===== src/rtl/instr_pkg.sv =====
// Shared types and field layout for the instruction ROM loader.
// The A/C word layout is fixed for 16-bit instruction words.
package instr_pkg;

    typedef enum logic {
        A_INSTR = 1'b0,
        C_INSTR = 1'b1
    } instr_type_e;

    localparam int COMP_W   = 6;
    localparam int DEST_W   = 3;
    localparam int JUMP_W   = 3;

    localparam int A_BIT    = 12;
    localparam int COMP_LSB = 6;
    localparam int DEST_LSB = 3;
    localparam int JUMP_LSB = 0;

    localparam logic [2:0] C_PREFIX = 3'b111;

    typedef enum logic [1:0] {
        IDLE = 2'd0,
        LOAD = 2'd1,
        DONE = 2'd2,
        ERR  = 2'd3
    } enc_state_e;

endpackage


===== src/rtl/instr_field_pack.sv =====
// Combinational packer: decoded A/C instruction fields -> one instruction word.
// Fields not belonging to the selected instruction type are ignored.
module instr_field_pack
    import instr_pkg::*;
#(
    parameter int DW = 16
) (
    input  logic                i_type,
    input  logic [DW-2:0]       i_value,
    input  logic                i_a,
    input  logic [COMP_W-1:0]   i_comp,
    input  logic [DEST_W-1:0]   i_dest,
    input  logic [JUMP_W-1:0]   i_jump,
    output logic [DW-1:0]       o_word
);

    always_comb begin
        o_word = '0;
        if (i_type == logic'(C_INSTR)) begin
            o_word[DW-1 -: 3]            = C_PREFIX;
            o_word[A_BIT]                = i_a;
            o_word[COMP_LSB +: COMP_W]   = i_comp;
            o_word[DEST_LSB +: DEST_W]   = i_dest;
            o_word[JUMP_LSB +: JUMP_W]   = i_jump;
        end else begin
            o_word = {1'b0, i_value};
        end
    end

endmodule


===== src/rtl/instr_encoder.sv =====
// Instruction ROM loader: packs streamed A/C fields into words written from address 0.
// Optional XOR checksum of all written words is enabled by defining INSTR_ENC_CHECKSUM_EN.
module instr_encoder
    import instr_pkg::*;
#(
    parameter int DW = 16,
    parameter int AW = 8
) (
    input  logic                clk,
    input  logic                rst_n,
    input  logic                start,
    input  logic                in_valid,
    output logic                in_ready,
    input  logic                in_type,
    input  logic [DW-2:0]       in_value,
    input  logic                in_a,
    input  logic [COMP_W-1:0]   in_comp,
    input  logic [DEST_W-1:0]   in_dest,
    input  logic [JUMP_W-1:0]   in_jump,
    input  logic                in_last,
    output logic                rom_we,
    output logic [AW-1:0]       rom_addr,
    output logic [DW-1:0]       rom_wdata,
    output logic                busy,
    output logic                done,
    output logic                err_overflow,
    output logic [AW:0]         word_count,
    output logic [DW-1:0]       checksum
);

    localparam logic [AW-1:0] LAST_ADDR = {AW{1'b1}};

    enc_state_e     r_state;
    enc_state_e     w_next;
    logic [AW-1:0]  r_addr;
    logic [AW:0]    r_word_count;
    logic           r_rom_we;
    logic [AW-1:0]  r_rom_addr;
    logic [DW-1:0]  r_rom_wdata;
    logic           r_done;
    logic           w_hs;
    logic           w_start_ok;
    logic [DW-1:0]  w_word;

    instr_field_pack #(.DW(DW)) u_pack (
        .i_type  (in_type),
        .i_value (in_value),
        .i_a     (in_a),
        .i_comp  (in_comp),
        .i_dest  (in_dest),
        .i_jump  (in_jump),
        .o_word  (w_word)
    );

    assign in_ready     = (r_state == LOAD);
    assign busy         = (r_state == LOAD);
    assign err_overflow = (r_state == ERR);
    assign w_hs         = in_valid && in_ready;
    // start is honoured only from IDLE or ERR; LOAD and the DONE cycle ignore it
    assign w_start_ok   = start && ((r_state == IDLE) || (r_state == ERR));

    always_ff @(posedge clk or negedge rst_n) begin
        if (!rst_n) begin
            r_state <= IDLE;
        end else begin
            r_state <= w_next;
        end
    end

    always_comb begin
        w_next = r_state;
        case (r_state)
            IDLE: if (start) w_next = LOAD;
            LOAD: begin
                if (w_hs) begin
                    if (in_last)                  w_next = DONE;
                    else if (r_addr == LAST_ADDR) w_next = ERR;
                end
            end
            DONE: w_next = IDLE;
            ERR:  if (start) w_next = LOAD;
            default: w_next = IDLE;
        endcase
    end

    always_ff @(posedge clk or negedge rst_n) begin
        if (!rst_n) begin
            r_addr       <= '0;
            r_word_count <= '0;
            r_rom_we     <= 1'b0;
            r_rom_addr   <= '0;
            r_rom_wdata  <= '0;
            r_done       <= 1'b0;
        end else begin
            r_rom_we <= w_hs;
            r_done   <= (r_state == DONE);
            if (w_hs) begin
                r_rom_addr  <= r_addr;
                r_rom_wdata <= w_word;
            end
            if (w_start_ok) begin
                r_addr <= '0;
            end else if (w_hs) begin
                r_addr <= r_addr + 1'b1;
            end
            // count follows the write strobe so it matches words actually in the ROM
            if (w_start_ok) begin
                r_word_count <= '0;
            end else if (r_rom_we) begin
                r_word_count <= r_word_count + 1'b1;
            end
        end
    end

    assign rom_we     = r_rom_we;
    assign rom_addr   = r_rom_addr;
    assign rom_wdata  = r_rom_wdata;
    assign done       = r_done;
    assign word_count = r_word_count;

`ifdef INSTR_ENC_CHECKSUM_EN
    logic [DW-1:0] r_checksum;

    always_ff @(posedge clk or negedge rst_n) begin
        if (!rst_n) begin
            r_checksum <= '0;
        end else if (w_start_ok) begin
            r_checksum <= '0;
        end else if (r_rom_we) begin
            r_checksum <= r_checksum ^ r_rom_wdata;
        end
    end

    assign checksum = r_checksum;
`else
    assign checksum = '0;
`endif

endmodule


===== config.mk =====
export PLATFORM = ihp-sg13g2
export DESIGN_NAME = instr_encoder
export DESIGN_NICKNAME = d
export VERILOG_FILES = /design/src/rtl/instr_pkg.sv /design/src/rtl/instr_field_pack.sv /design/src/rtl/instr_encoder.sv
export SDC_FILE = /design/constraint.sdc
export NUM_CORES = 1
export LEC_CHECK = 0
export BUFFER_PORTS_ARGS = -buffer_cell sg13g2_buf_2
export CAP_MARGIN = 15
export CELL_PAD_IN_SITES_DETAIL_PLACEMENT = 2
export CELL_PAD_IN_SITES_GLOBAL_PLACEMENT = 2
export CORE_AREA = 20 20 130 133
export CTS_BUF_LIST = sg13g2_buf_8
export DETAILED_ROUTE_END_ITERATION = 8
export DIE_AREA = 0 0 150 153
export PLACE_DENSITY = 0.93
export RECOVER_POWER = 100
export SLEW_MARGIN = 20
export SYNTH_ARGS = -nofsm -noshare
export SYNTH_HDL_FRONTEND = slang
export SYNTH_SLANG_ARGS = --single-unit

===== constraint.sdc =====
create_clock -name clk -period 1.3 [get_ports clk]
set_input_delay 0.13 -clock clk [delete_from_list [all_inputs] [get_ports clk]]
set_output_delay 0.13 -clock clk [all_outputs]
set_load 0.005 [all_outputs]

==> out/qor.txt, run 1 <==
CTS buffer count: 9
RD Place Congestion: 0.496
H-Tree Level Count: 3
Leak: 471 nW
status: finished, final reports clean
Synth Cell Area: 3800 um2
row count: 29
All-Layer GR Usage: 5.69%
hpwl dp: 7.57 mm
starting density of the core: 31.7%
top cell type's share of synthesized area: 58.0%
share of cells above drive strength 1: 14.0%
GRT Residual Overflow: 0
vias after detailed routing: 1711
global-route wire length before repair: 14.2 mm
Setup WS post-layout: 0.114 ns
Port Buffer Count: 71
Setup WS pre-CTS: 0.0360 ns
most common cell after layout, fill and taps aside: buf_1
peak fanout along the critical path: 8
Metal4 wire len: 29 um
I/O Pins: 88
Worst EP required: 1.34 ns
RSZ-0062 raised after global routing: false
final setup vio count: 0
initial drt markers: 68
Fin Setup TNS: 0 ns
top post-synthesis cells by area: dfrbpq_1 (58%), xnor2_1 (5.7%), nor2_1 (4.6%)
CTS tree: built
mux cell area share after synthesis: 2.39%
WL Metal3: 3.31 mm
Max clock buf depth: 2
Critical Path Slowest Stage Cell: dfrbpq_1
final period utilization: 91.2%
most frequent cells in the layout: buf_1 (59), dfrbpq_1 (45), buf_2 (35)
worst hold path class: input pin to register
CP Capture Type: register
ordered cell list for the critical path: nand3b_1, buf_2, buf_2, buf_1, o21ai_1
core area: 12000 um2
final WL: 9.44 mm
Chip Width: 150 um
Slew @ Worst Pin: 0.313 ns
number of global-route vias before repair: 1909
clk sinks: 45
Final min period: 1.19 ns
Synth cell types: 23
reg2reg setup slack: 0.11 ns
initial antenna violation count: 0
Pre-antenna DRT Iters: 3
crit path DAT: 1.22 ns
antenna fix cells: 0
Metal2 WL: 6.11 mm
Max IR drop VDD: 6.04 mV
synthesized flop and latch total: 45
max-fanout violation count: 0
Max Freq: 844 MHz
pwr/cell area: 897 nW/um2
sequential-to-total area share from yosys stat: 58.0%
post-synthesis compound-gate area fraction: 8.69%
fill count: 838
final hold slack: 0.153 ns
Post-Syn Area per Cell: 17.3 um2
most frequent cell on the critical path: buf_2
Slew Viols, Final: 0
critical path class: register to register
Die Ht: 153 um
# nets final: 347
Layout area overhead: 22.5%
drt drc: 0
Die ar.: 23000 um2
n_taps: 0
clock skew: 0.00283 ns
largest family of logic cells by synthesized area: simple AND/OR/NAND/NOR gates
vias per cell: 5.45
Cells after Synth: 220
final count of hold timing violations: 0
XOR/XNOR Fraction of Synth Area: 6.49%
Worst-path clk slew: 0.03 ns
max_cap viols: 0
wire per inst: 30.1 um
largest stage delay on the critical path: 0.23 ns
Critical Path Source Type: register
max_slew headroom: 87.5%
simple-gate share of the synthesized area: 16.7%
Synth area leader: dfrbpq_1
YS warnings: 1
CTS Root Cell: buf_8
worst skew pair latency: 0.17 ns
largest net degree at the start of global routing: 9
post-route ant nets: 0
-- final cells by class --
class	count	area, um2	share of cell area (%)
multi-input combinational	135	1300	27.8
clock inverter	3	16.3	0.351
clock buffer	9	212	4.56
sequential	45	2200	47.4
inverter	12	65.3	1.40
timing repair buffer	94	746	16.0
tie	16	116	2.49
-- path summary, 6_finish.rpt --
path | from | end | cells after the start
worst min-delay path | start | r_state[0] | 3
worst min register to register | rom_wdata[5] | rom_wdata[5] | 2
worst max register to register | r_state[1] | rom_wdata[0] | 5
min in group asynchronous | rst_n | rom_we | 1
worst max-delay path | r_state[1] | rom_wdata[0] | 5
max in group asynchronous | rst_n | r_addr[5] | 3
-- kinds of logic after synthesis --
| kind of cell | after synthesis |
|---|---|
| xor+xnor | 17 |
| simple gates | 77 |
| compound gates | 36 |
| flops | 45 |
| buf+inv | 39 |
| mux | 5 |
| other cells | 1 |
-- metal layers --
metal	GRT usage, %	vias to the layer above	share of wire (%)
Metal5	0	-	0
Metal1	-	903	-
Metal2	16.9	800	65
Metal3	6.96	8	35
Metal4	0	0	0.31
-- per-stage QoR --
step                utilization (%)  power (mW)  area (um2)  std cells
CTS                            39.5        4.28        4740        314
floorplan                         -        2.93        3910        235
global route                   38.8        4.37        4660        314
global placement               37.6        3.33        4510        302
detailed placement             37.6        3.40        4510        302
finish                         38.8        4.17        4660        314
-- power breakdown --
group | internal [mW] | switching [mW]
combinational | 0.330 | 0.437
sequential | 2.37 | 0.161
clock | 0.516 | 0.357
-- critical path: cells and delay by family (launching register included) --
kind,cells,cell delay [ns]
compound gates,1,0.12
buf+inv,3,0.49
flops,1,0.23
simple gates,1,0.21
-- sequential cells by signal, indices dropped and copies added (netlist names) --
signal,flops
rom_we,1
done,1
r_state,2
r_addr,8
word_count,9
rom_wdata,16
rom_addr,8
-- timing repair --
item	in CTS	in global routing
setup buffers	0	0
hold buffers	0	0
endpoints found under the setup margin	2	6
pin swaps	0	0
resized for setup	1	1
-- cell usage after synthesis --
| library cell | number |
|---|---|
| a21o_1 | 1 |
| a21oi_1 | 16 |
| and2_1 | 1 |
| buf_1 | 20 |
| buf_2 | 5 |
| buf_4 | 2 |
| dfrbpq_1 | 45 |
| inv_1 | 12 |
| mux2_1 | 5 |
| nand2_1 | 21 |
| nand2b_1 | 1 |
| nand3_1 | 3 |
| nand3b_1 | 1 |
| nand4_1 | 2 |
| nor2_1 | 24 |
| nor2b_1 | 14 |
| nor3_1 | 7 |
| nor3_2 | 1 |
| nor4_1 | 2 |
| o21ai_1 | 19 |
| tielo | 1 |
| xnor2_1 | 15 |
| xor2_1 | 2 |
Power figures use the tool's default switching activity.
==> run 2: changes to the inputs <==
CORE_AREA = 20 20 127 130   (was 20 20 130 133)
DIE_AREA = 0 0 147 150   (was 0 0 150 153)
PLACE_DENSITY = 0.95   (was 0.93)
clock period = 1.5 ns   (was 1.3 ns; I/O delays follow)
==> run 2 against run 1 <==
  * Wire length is 3.8% lower
  * Sequential power is 13% lower
  * Sequential cell count stayed put
  * Combinational power is 14% lower
  * Clock power is 15% lower
  * Utilization is 2.2 points higher
  * Largest cell class unchanged
  * Highest routed layer unchanged
  * Register-to-register slack better by 0.20 ns
  * First-iteration DRC count is 7.4% higher
  * Via count is 1.2% lower
==> out/qor.txt, run 2 (same netlist as run 1, synthesis figures left out) <==
FF-to-FF Start: r_state[1]
drt drc: 0 (unchanged)
Post-CTS Setup Inserts: 0 (unchanged)
Worst Hold Path EP: rom_wdata[13]
max_slew headroom: 86.8% (-0.75 points)
core area: 11300 um2 (-6.0%)
CTS Root Cell: buf_8
crit path DAT: 1.24 ns (+0.02 ns)
reg2reg setup slack: 0.32 ns (+0.20 ns)
Post-CTS Resized: 0 (-1)
largest stage delay on the critical path: 0.24 ns (about the same)
worst skew pair latency: 0.17 ns (about the same)
area of the multi-input gates: 1300 um2 (unchanged)
worst hold path startpoint: in_value[13]
H-Tree Level Count: 3 (unchanged)
Max Freq: 846 MHz (+0.28%)
max_cap viols: 0 (unchanged)
starting density of the core: 33.7% (+2.0 points)
max reg flops: 16 (unchanged)
Port Buffer Count: 71 (unchanged)
CTS buffer count: 9 (unchanged)
share of cells above drive strength 1: 13.5% (-0.51 points)
post-route ant nets: 0 (unchanged)
Max IR drop VDD: 4.83 mV (-20%)
R2R Path End: r_addr[4]
final WL: 9.09 mm (-3.8%)
Final min period: 1.18 ns (-0.00335 ns)
global-route wire length before repair: 13.5 mm (-5.4%)
antenna fix cells: 0 (unchanged)
n_taps: 0 (unchanged)
RSZ-0062 raised after global routing: false
Placed Instance Area: 4480 um2 (-0.52%)
most common cell after layout, fill and taps aside: buf_1
critical path class: register to register
Layout area overhead: 21.9%
Slew @ Worst Pin: 0.332 ns (+0.0187 ns)
largest net degree at the start of global routing: 9 (unchanged)
final instance area: 4630 um2 (-0.55%)
final std cells w/o fill: 311 (-0.96%)
initial drt markers: 73 (+7.4%)
All-Layer GR Usage: 5.80% (+0.11 points)
hpwl dp: 7.60 mm (+0.36%)
Setup WS post-layout: 0.318 ns (+0.203 ns)
vias after detailed routing: 1690 (-1.2%)
Slew Viols, Final: 0 (unchanged)
Critical Path Slowest Stage Cell: nand3b_1
fill count: 779 (-7.0%)
CP Capture Type: register
final count of hold timing violations: 0 (unchanged)
worst hold path class: input pin to register
hold depth: 3 (unchanged)
placed instance count: 299 (-0.99%)
Reg area: 2200 um2 (unchanged)
Setup WS pre-CTS: 0.308 ns (+0.272 ns)
Max clock buf depth: 2 (unchanged)
Leak: 425 nW (-9.8%)
final period utilization: 78.8% (-12 points)
Worst EP required: 1.55 ns (+0.21 ns)
Die Ht: 150 um (-2.0%)
number of global-route vias before repair: 1805 (-5.4%)
CTS tree: built
Die ar.: 22100 um2 (-3.9%)
status: finished, final reports clean
Critical Path Source Type: register
max-fanout violation count: 0 (unchanged)
initial antenna violation count: 0 (unchanged)
final hold slack: 0.181 ns (+0.0286 ns)
most frequent cells in the layout: buf_1 (58), dfrbpq_1 (45), buf_2 (33)
CTS Hold Bufs: 0 (unchanged)
peak fanout along the critical path: 8 (unchanged)
Worst-path clk slew: 0.03 ns (about the same)
I/O Pins: 88 (unchanged)
Chip Width: 147 um (-2.0%)
row count: 28 (-3.4%)
RD Place Congestion: 0.510 (+2.7%)
Fin Setup TNS: 0 ns (unchanged)
clk sinks: 45 (unchanged)
pwr/cell area: 775 nW/um2 (-14%)
wire per inst: 29.2 um (-2.8%)
clock skew: 0.00184 ns (-0.000986 ns)
final setup vio count: 0 (unchanged)
# nets final: 344 (-0.86%)
Worst Reg2Reg Path Length in Cells: 6 (+1)
GRT Residual Overflow: 0 (unchanged)
Pre-antenna DRT Iters: 4 (+1)
ordered cell list for the critical path: nand3b_1, buf_1, buf_1, nor2_1, xnor2_1, nor2_1
vias per cell: 5.43 (-0.27%)
## run 2: cell type report
type / count / area share (%)
Sequential cell: 45 / 47.6
Multi-Input combinational cell: 135 / 28.0
Timing Repair Buffer: 91 / 15.6
Clock buffer: 9 / 4.58
Tie cell: 16 / 2.51
Inverter: 12 / 1.41
Clock inverter: 3 / 0.353
## run 2: power breakdown
part	switching [mW]	internal (mW)	total [mW]
logic	0.380	0.280	0.660
clock network	0.296	0.446	0.743
registers	0.130	2.06	2.19
## run 2: critical path: cells and delay by family, from the launching register on
kind,cells,cell delay (ns)
XOR/XNOR,1,0.11
AND/OR/NAND/NOR,3,0.38
buffers and inverters,2,0.35
flip-flops,1,0.23
## run 2: worst max path at each step
stage | start | end | slack, ns | depth (start not counted)
finish | r_state[1] | r_addr[4] | 0.32 | 6
global route | r_state[1] | r_addr[3] | 0.20 | 5
CTS | r_state[1] | r_addr[4] | 0.30 | 6
detailed placement | r_state[1] | r_addr[4] | 0.31 | 6
global placement | r_state[1] | r_addr[4] | 0.38 | 6
floorplan | r_state[1] | rom_addr[1] | 0.59 | 5
## run 2: metal layers
layer	wire length (um)	global-route usage (%)	part of all wire (%)
Metal2	5810	17.5	64
Metal5	0	0	0
Metal3	3150	6.93	35
Metal4	122	0.280	1.3
## run 2: through the flow
step	utilization (%)	total power, mW
2_1_floorplan	-	2.54
3_3_place_gp	39.7	2.87
3_5_place_dp	39.7	2.94
4_1_cts	41.8	3.70
5_1_grt	41.1	3.77
6_report	41.1	3.59
==> run 3: changes to the inputs <==
CORE_AREA = 20 20 130 133   (was 20 20 127 130)
DIE_AREA = 0 0 150 153   (was 0 0 147 150)
PLACE_DENSITY = 0.93   (was 0.95)
clock period = 1.16 ns   (was 1.5 ns; I/O delays follow)
==> run 3 against run 2 <==
  * Utilization fell by 1.4 points
  * Wire length rose by 7.0%
  * Count of clock-buffer cells in the layout did not move
  * Design area rose by 2.7%
  * First-iteration DRC count fell by 6.8%
  * Setup slack got worse by 0.25 ns
  * Sequential share of layout area fell by 1.2 points
  * Largest cell class unchanged
==> out/qor.txt, run 3 (same netlist as run 1, synthesis figures left out) <==
status: finished, final reports clean
peak fanout along the critical path: 4 (-4)
antenna fix cells: 0 (unchanged)
H-Tree Level Count: 3 (unchanged)
Die ar.: 23000 um2 (+4.1%)
crit path DAT: 1.12 ns (-0.12 ns)
clk sinks: 45 (unchanged)
Slew @ Worst Pin: 0.223 ns (-0.110 ns)
Layout area overhead: 25.1%
I/O Pins: 88 (unchanged)
Max IR drop VDD: 11.4 mV (+140%)
Most Crowded Layer GR: Metal2
Critical Path Source Type: register
Final min period: 1.09 ns (-0.0884 ns)
most common cell after layout, fill and taps aside: buf_1
hpwl dp: 7.54 mm (-0.74%)
worst skew pair latency: 0.17 ns (about the same)
max-fanout violation count: 0 (unchanged)
final WL: 9.72 mm (+7.0%)
core area: 12000 um2 (+6.4%)
critical path class: register to register
share of cells above drive strength 1: 14.9% (+1.4 points)
vias after detailed routing: 1800 (+6.5%)
max_cap viols: 0 (unchanged)
Chip Width: 150 um (+2.0%)
clock skew: 0.00173 ns (-0.000114 ns)
placed instance count: 306 (+2.3%)
number of global-route vias before repair: 1889 (+4.7%)
CP Capture Type: register
Leak: 468 nW (+10%)
final count of hold timing violations: 0 (unchanged)
row count: 29 (+3.6%)
RD Place Congestion: 0.496 (-2.6%)
GR Util Metal3: 6.62% (-0.31 points)
final std cells w/o fill: 323 (+3.9%)
CTS Hold Bufs: 0 (unchanged)
Max clock buf depth: 2 (unchanged)
Slew Viols, Final: 0 (unchanged)
worst hold path class: input pin to register
Power, Total: 4.72 mW (+31%)
Worst EP required: 1.18 ns (-0.37 ns)
post-route ant nets: 0 (unchanged)
most frequent cells in the layout: buf_1 (66), dfrbpq_1 (45), buf_2 (35)
CTS buffer count: 9 (unchanged)
Die Ht: 153 um (+2.0%)
initial antenna violation count: 0 (unchanged)
Max Freq: 914 MHz (+8.1%)
Port Buffer Count: 71 (unchanged)
wire per inst: 30.1 um (+3.0%)
All-Layer GR Usage: 5.76% (-0.037 points)
max reg flops: 16 (unchanged)
largest net degree at the start of global routing: 9 (unchanged)
n_taps: 0 (unchanged)
Worst-path clk slew: 0.03 ns (about the same)
Metal4 usage: 0% (-0.28 points)
final period utilization: 94.3% (+15 points)
grt Metal2 use: 17.6% (+0.11 points)
Pre-antenna DRT Iters: 4 (unchanged)
CTS Root Cell: buf_8
vias per cell: 5.57 (+2.6%)
initial drt markers: 68 (-6.8%)
drt drc: 0 (unchanged)
# nets final: 356 (+3.5%)
final hold slack: 0.129 ns (-0.0521 ns)
final setup vio count: 0 (unchanged)
pwr/cell area: 993 nW/um2 (+28%)
global-route wire length before repair: 14.4 mm (+6.9%)
max_slew headroom: 91.1% (+4.4 points)
GRT Residual Overflow: 0 (unchanged)
reg2reg setup slack: 0.07 ns (-0.25 ns)
CTS tree: built
starting density of the core: 31.7% (-2.0 points)
[run 3: cell types whose count changed in the layout (fill, tap and decap cells not counted)]
cell	before	now
buf_4	0	2
buf_2	33	35
buf_1	58	66
nor3_2	0	1
nor4_1	2	1
nor3_1	8	7
nor4_2	0	1
[run 3: metrics by stage]
step	TNS [ns]	utilization [%]	area (um2)	worst slack, ns
after floorplan	0	-	3910	0.253
after global placement	0	37.8	4530	0.123
after detailed placement	0	37.8	4530	0.0599
after CTS	0	39.8	4770	0.00753
after global routing	-0.0342	39.6	4750	-0.0183
final	0	39.6	4750	0.0662
[run 3: area by class of cell]
cell class | instances | area, um2
clock buffers | 9 | 212
clock inverters | 3 | 16.3
fillers | 821 | 7240
inverters | 12 | 65.3
multi-input cells | 135 | 1310
flip-flops and latches | 45 | 2200
tie cells | 16 | 116
repair buffers | 103 | 826
[run 3: final timing paths]
check | endpoint | startpoint | depth (start not counted)
worst max-delay path | r_state[1] | r_addr[1] | 5
worst min-delay path | rom_wdata[14] | in_value[14] | 3
worst max register to register | r_state[1] | r_addr[1] | 5
worst min register to register | rom_wdata[12] | rom_wdata[12] | 2
max in group asynchronous | r_addr[4] | rst_n | 3
min in group asynchronous | rom_wdata[4] | rst_n | 1
[run 3: critical path, cell delays in order, from the launching register on]
cell      delay [ns]
dfrbpq_1        0.23
nand4_1         0.17
buf_4           0.13
nor4_2          0.17
nand3_1         0.15
o21ai_1         0.09
[run 3: repair_timing]
action / in CTS / in global routing
endpoints found under the setup margin: 1 / 15
gates resized for setup: 1 / 0
pin swaps: 0 / 2
setup buffers: 0 / 5
endpoints found under the hold margin: 0 / 0
gates cloned: 0 / 0
[run 3: layer usage]
layer | share of wire, % | vias to the layer above | routed length [um]
Metal4 | 0.70 | 0 | 68
Metal5 | 0 | - | 0
Metal3 | 35 | 18 | 3400
Metal2 | 64 | 852 | 6250
Metal1 | - | 930 | -
[run 3: power breakdown]
group	total (mW)	switching, mW	internal (mW)
clock	0.973	0.395	0.577
sequential	2.82	0.164	2.66
combinational	0.923	0.533	0.390
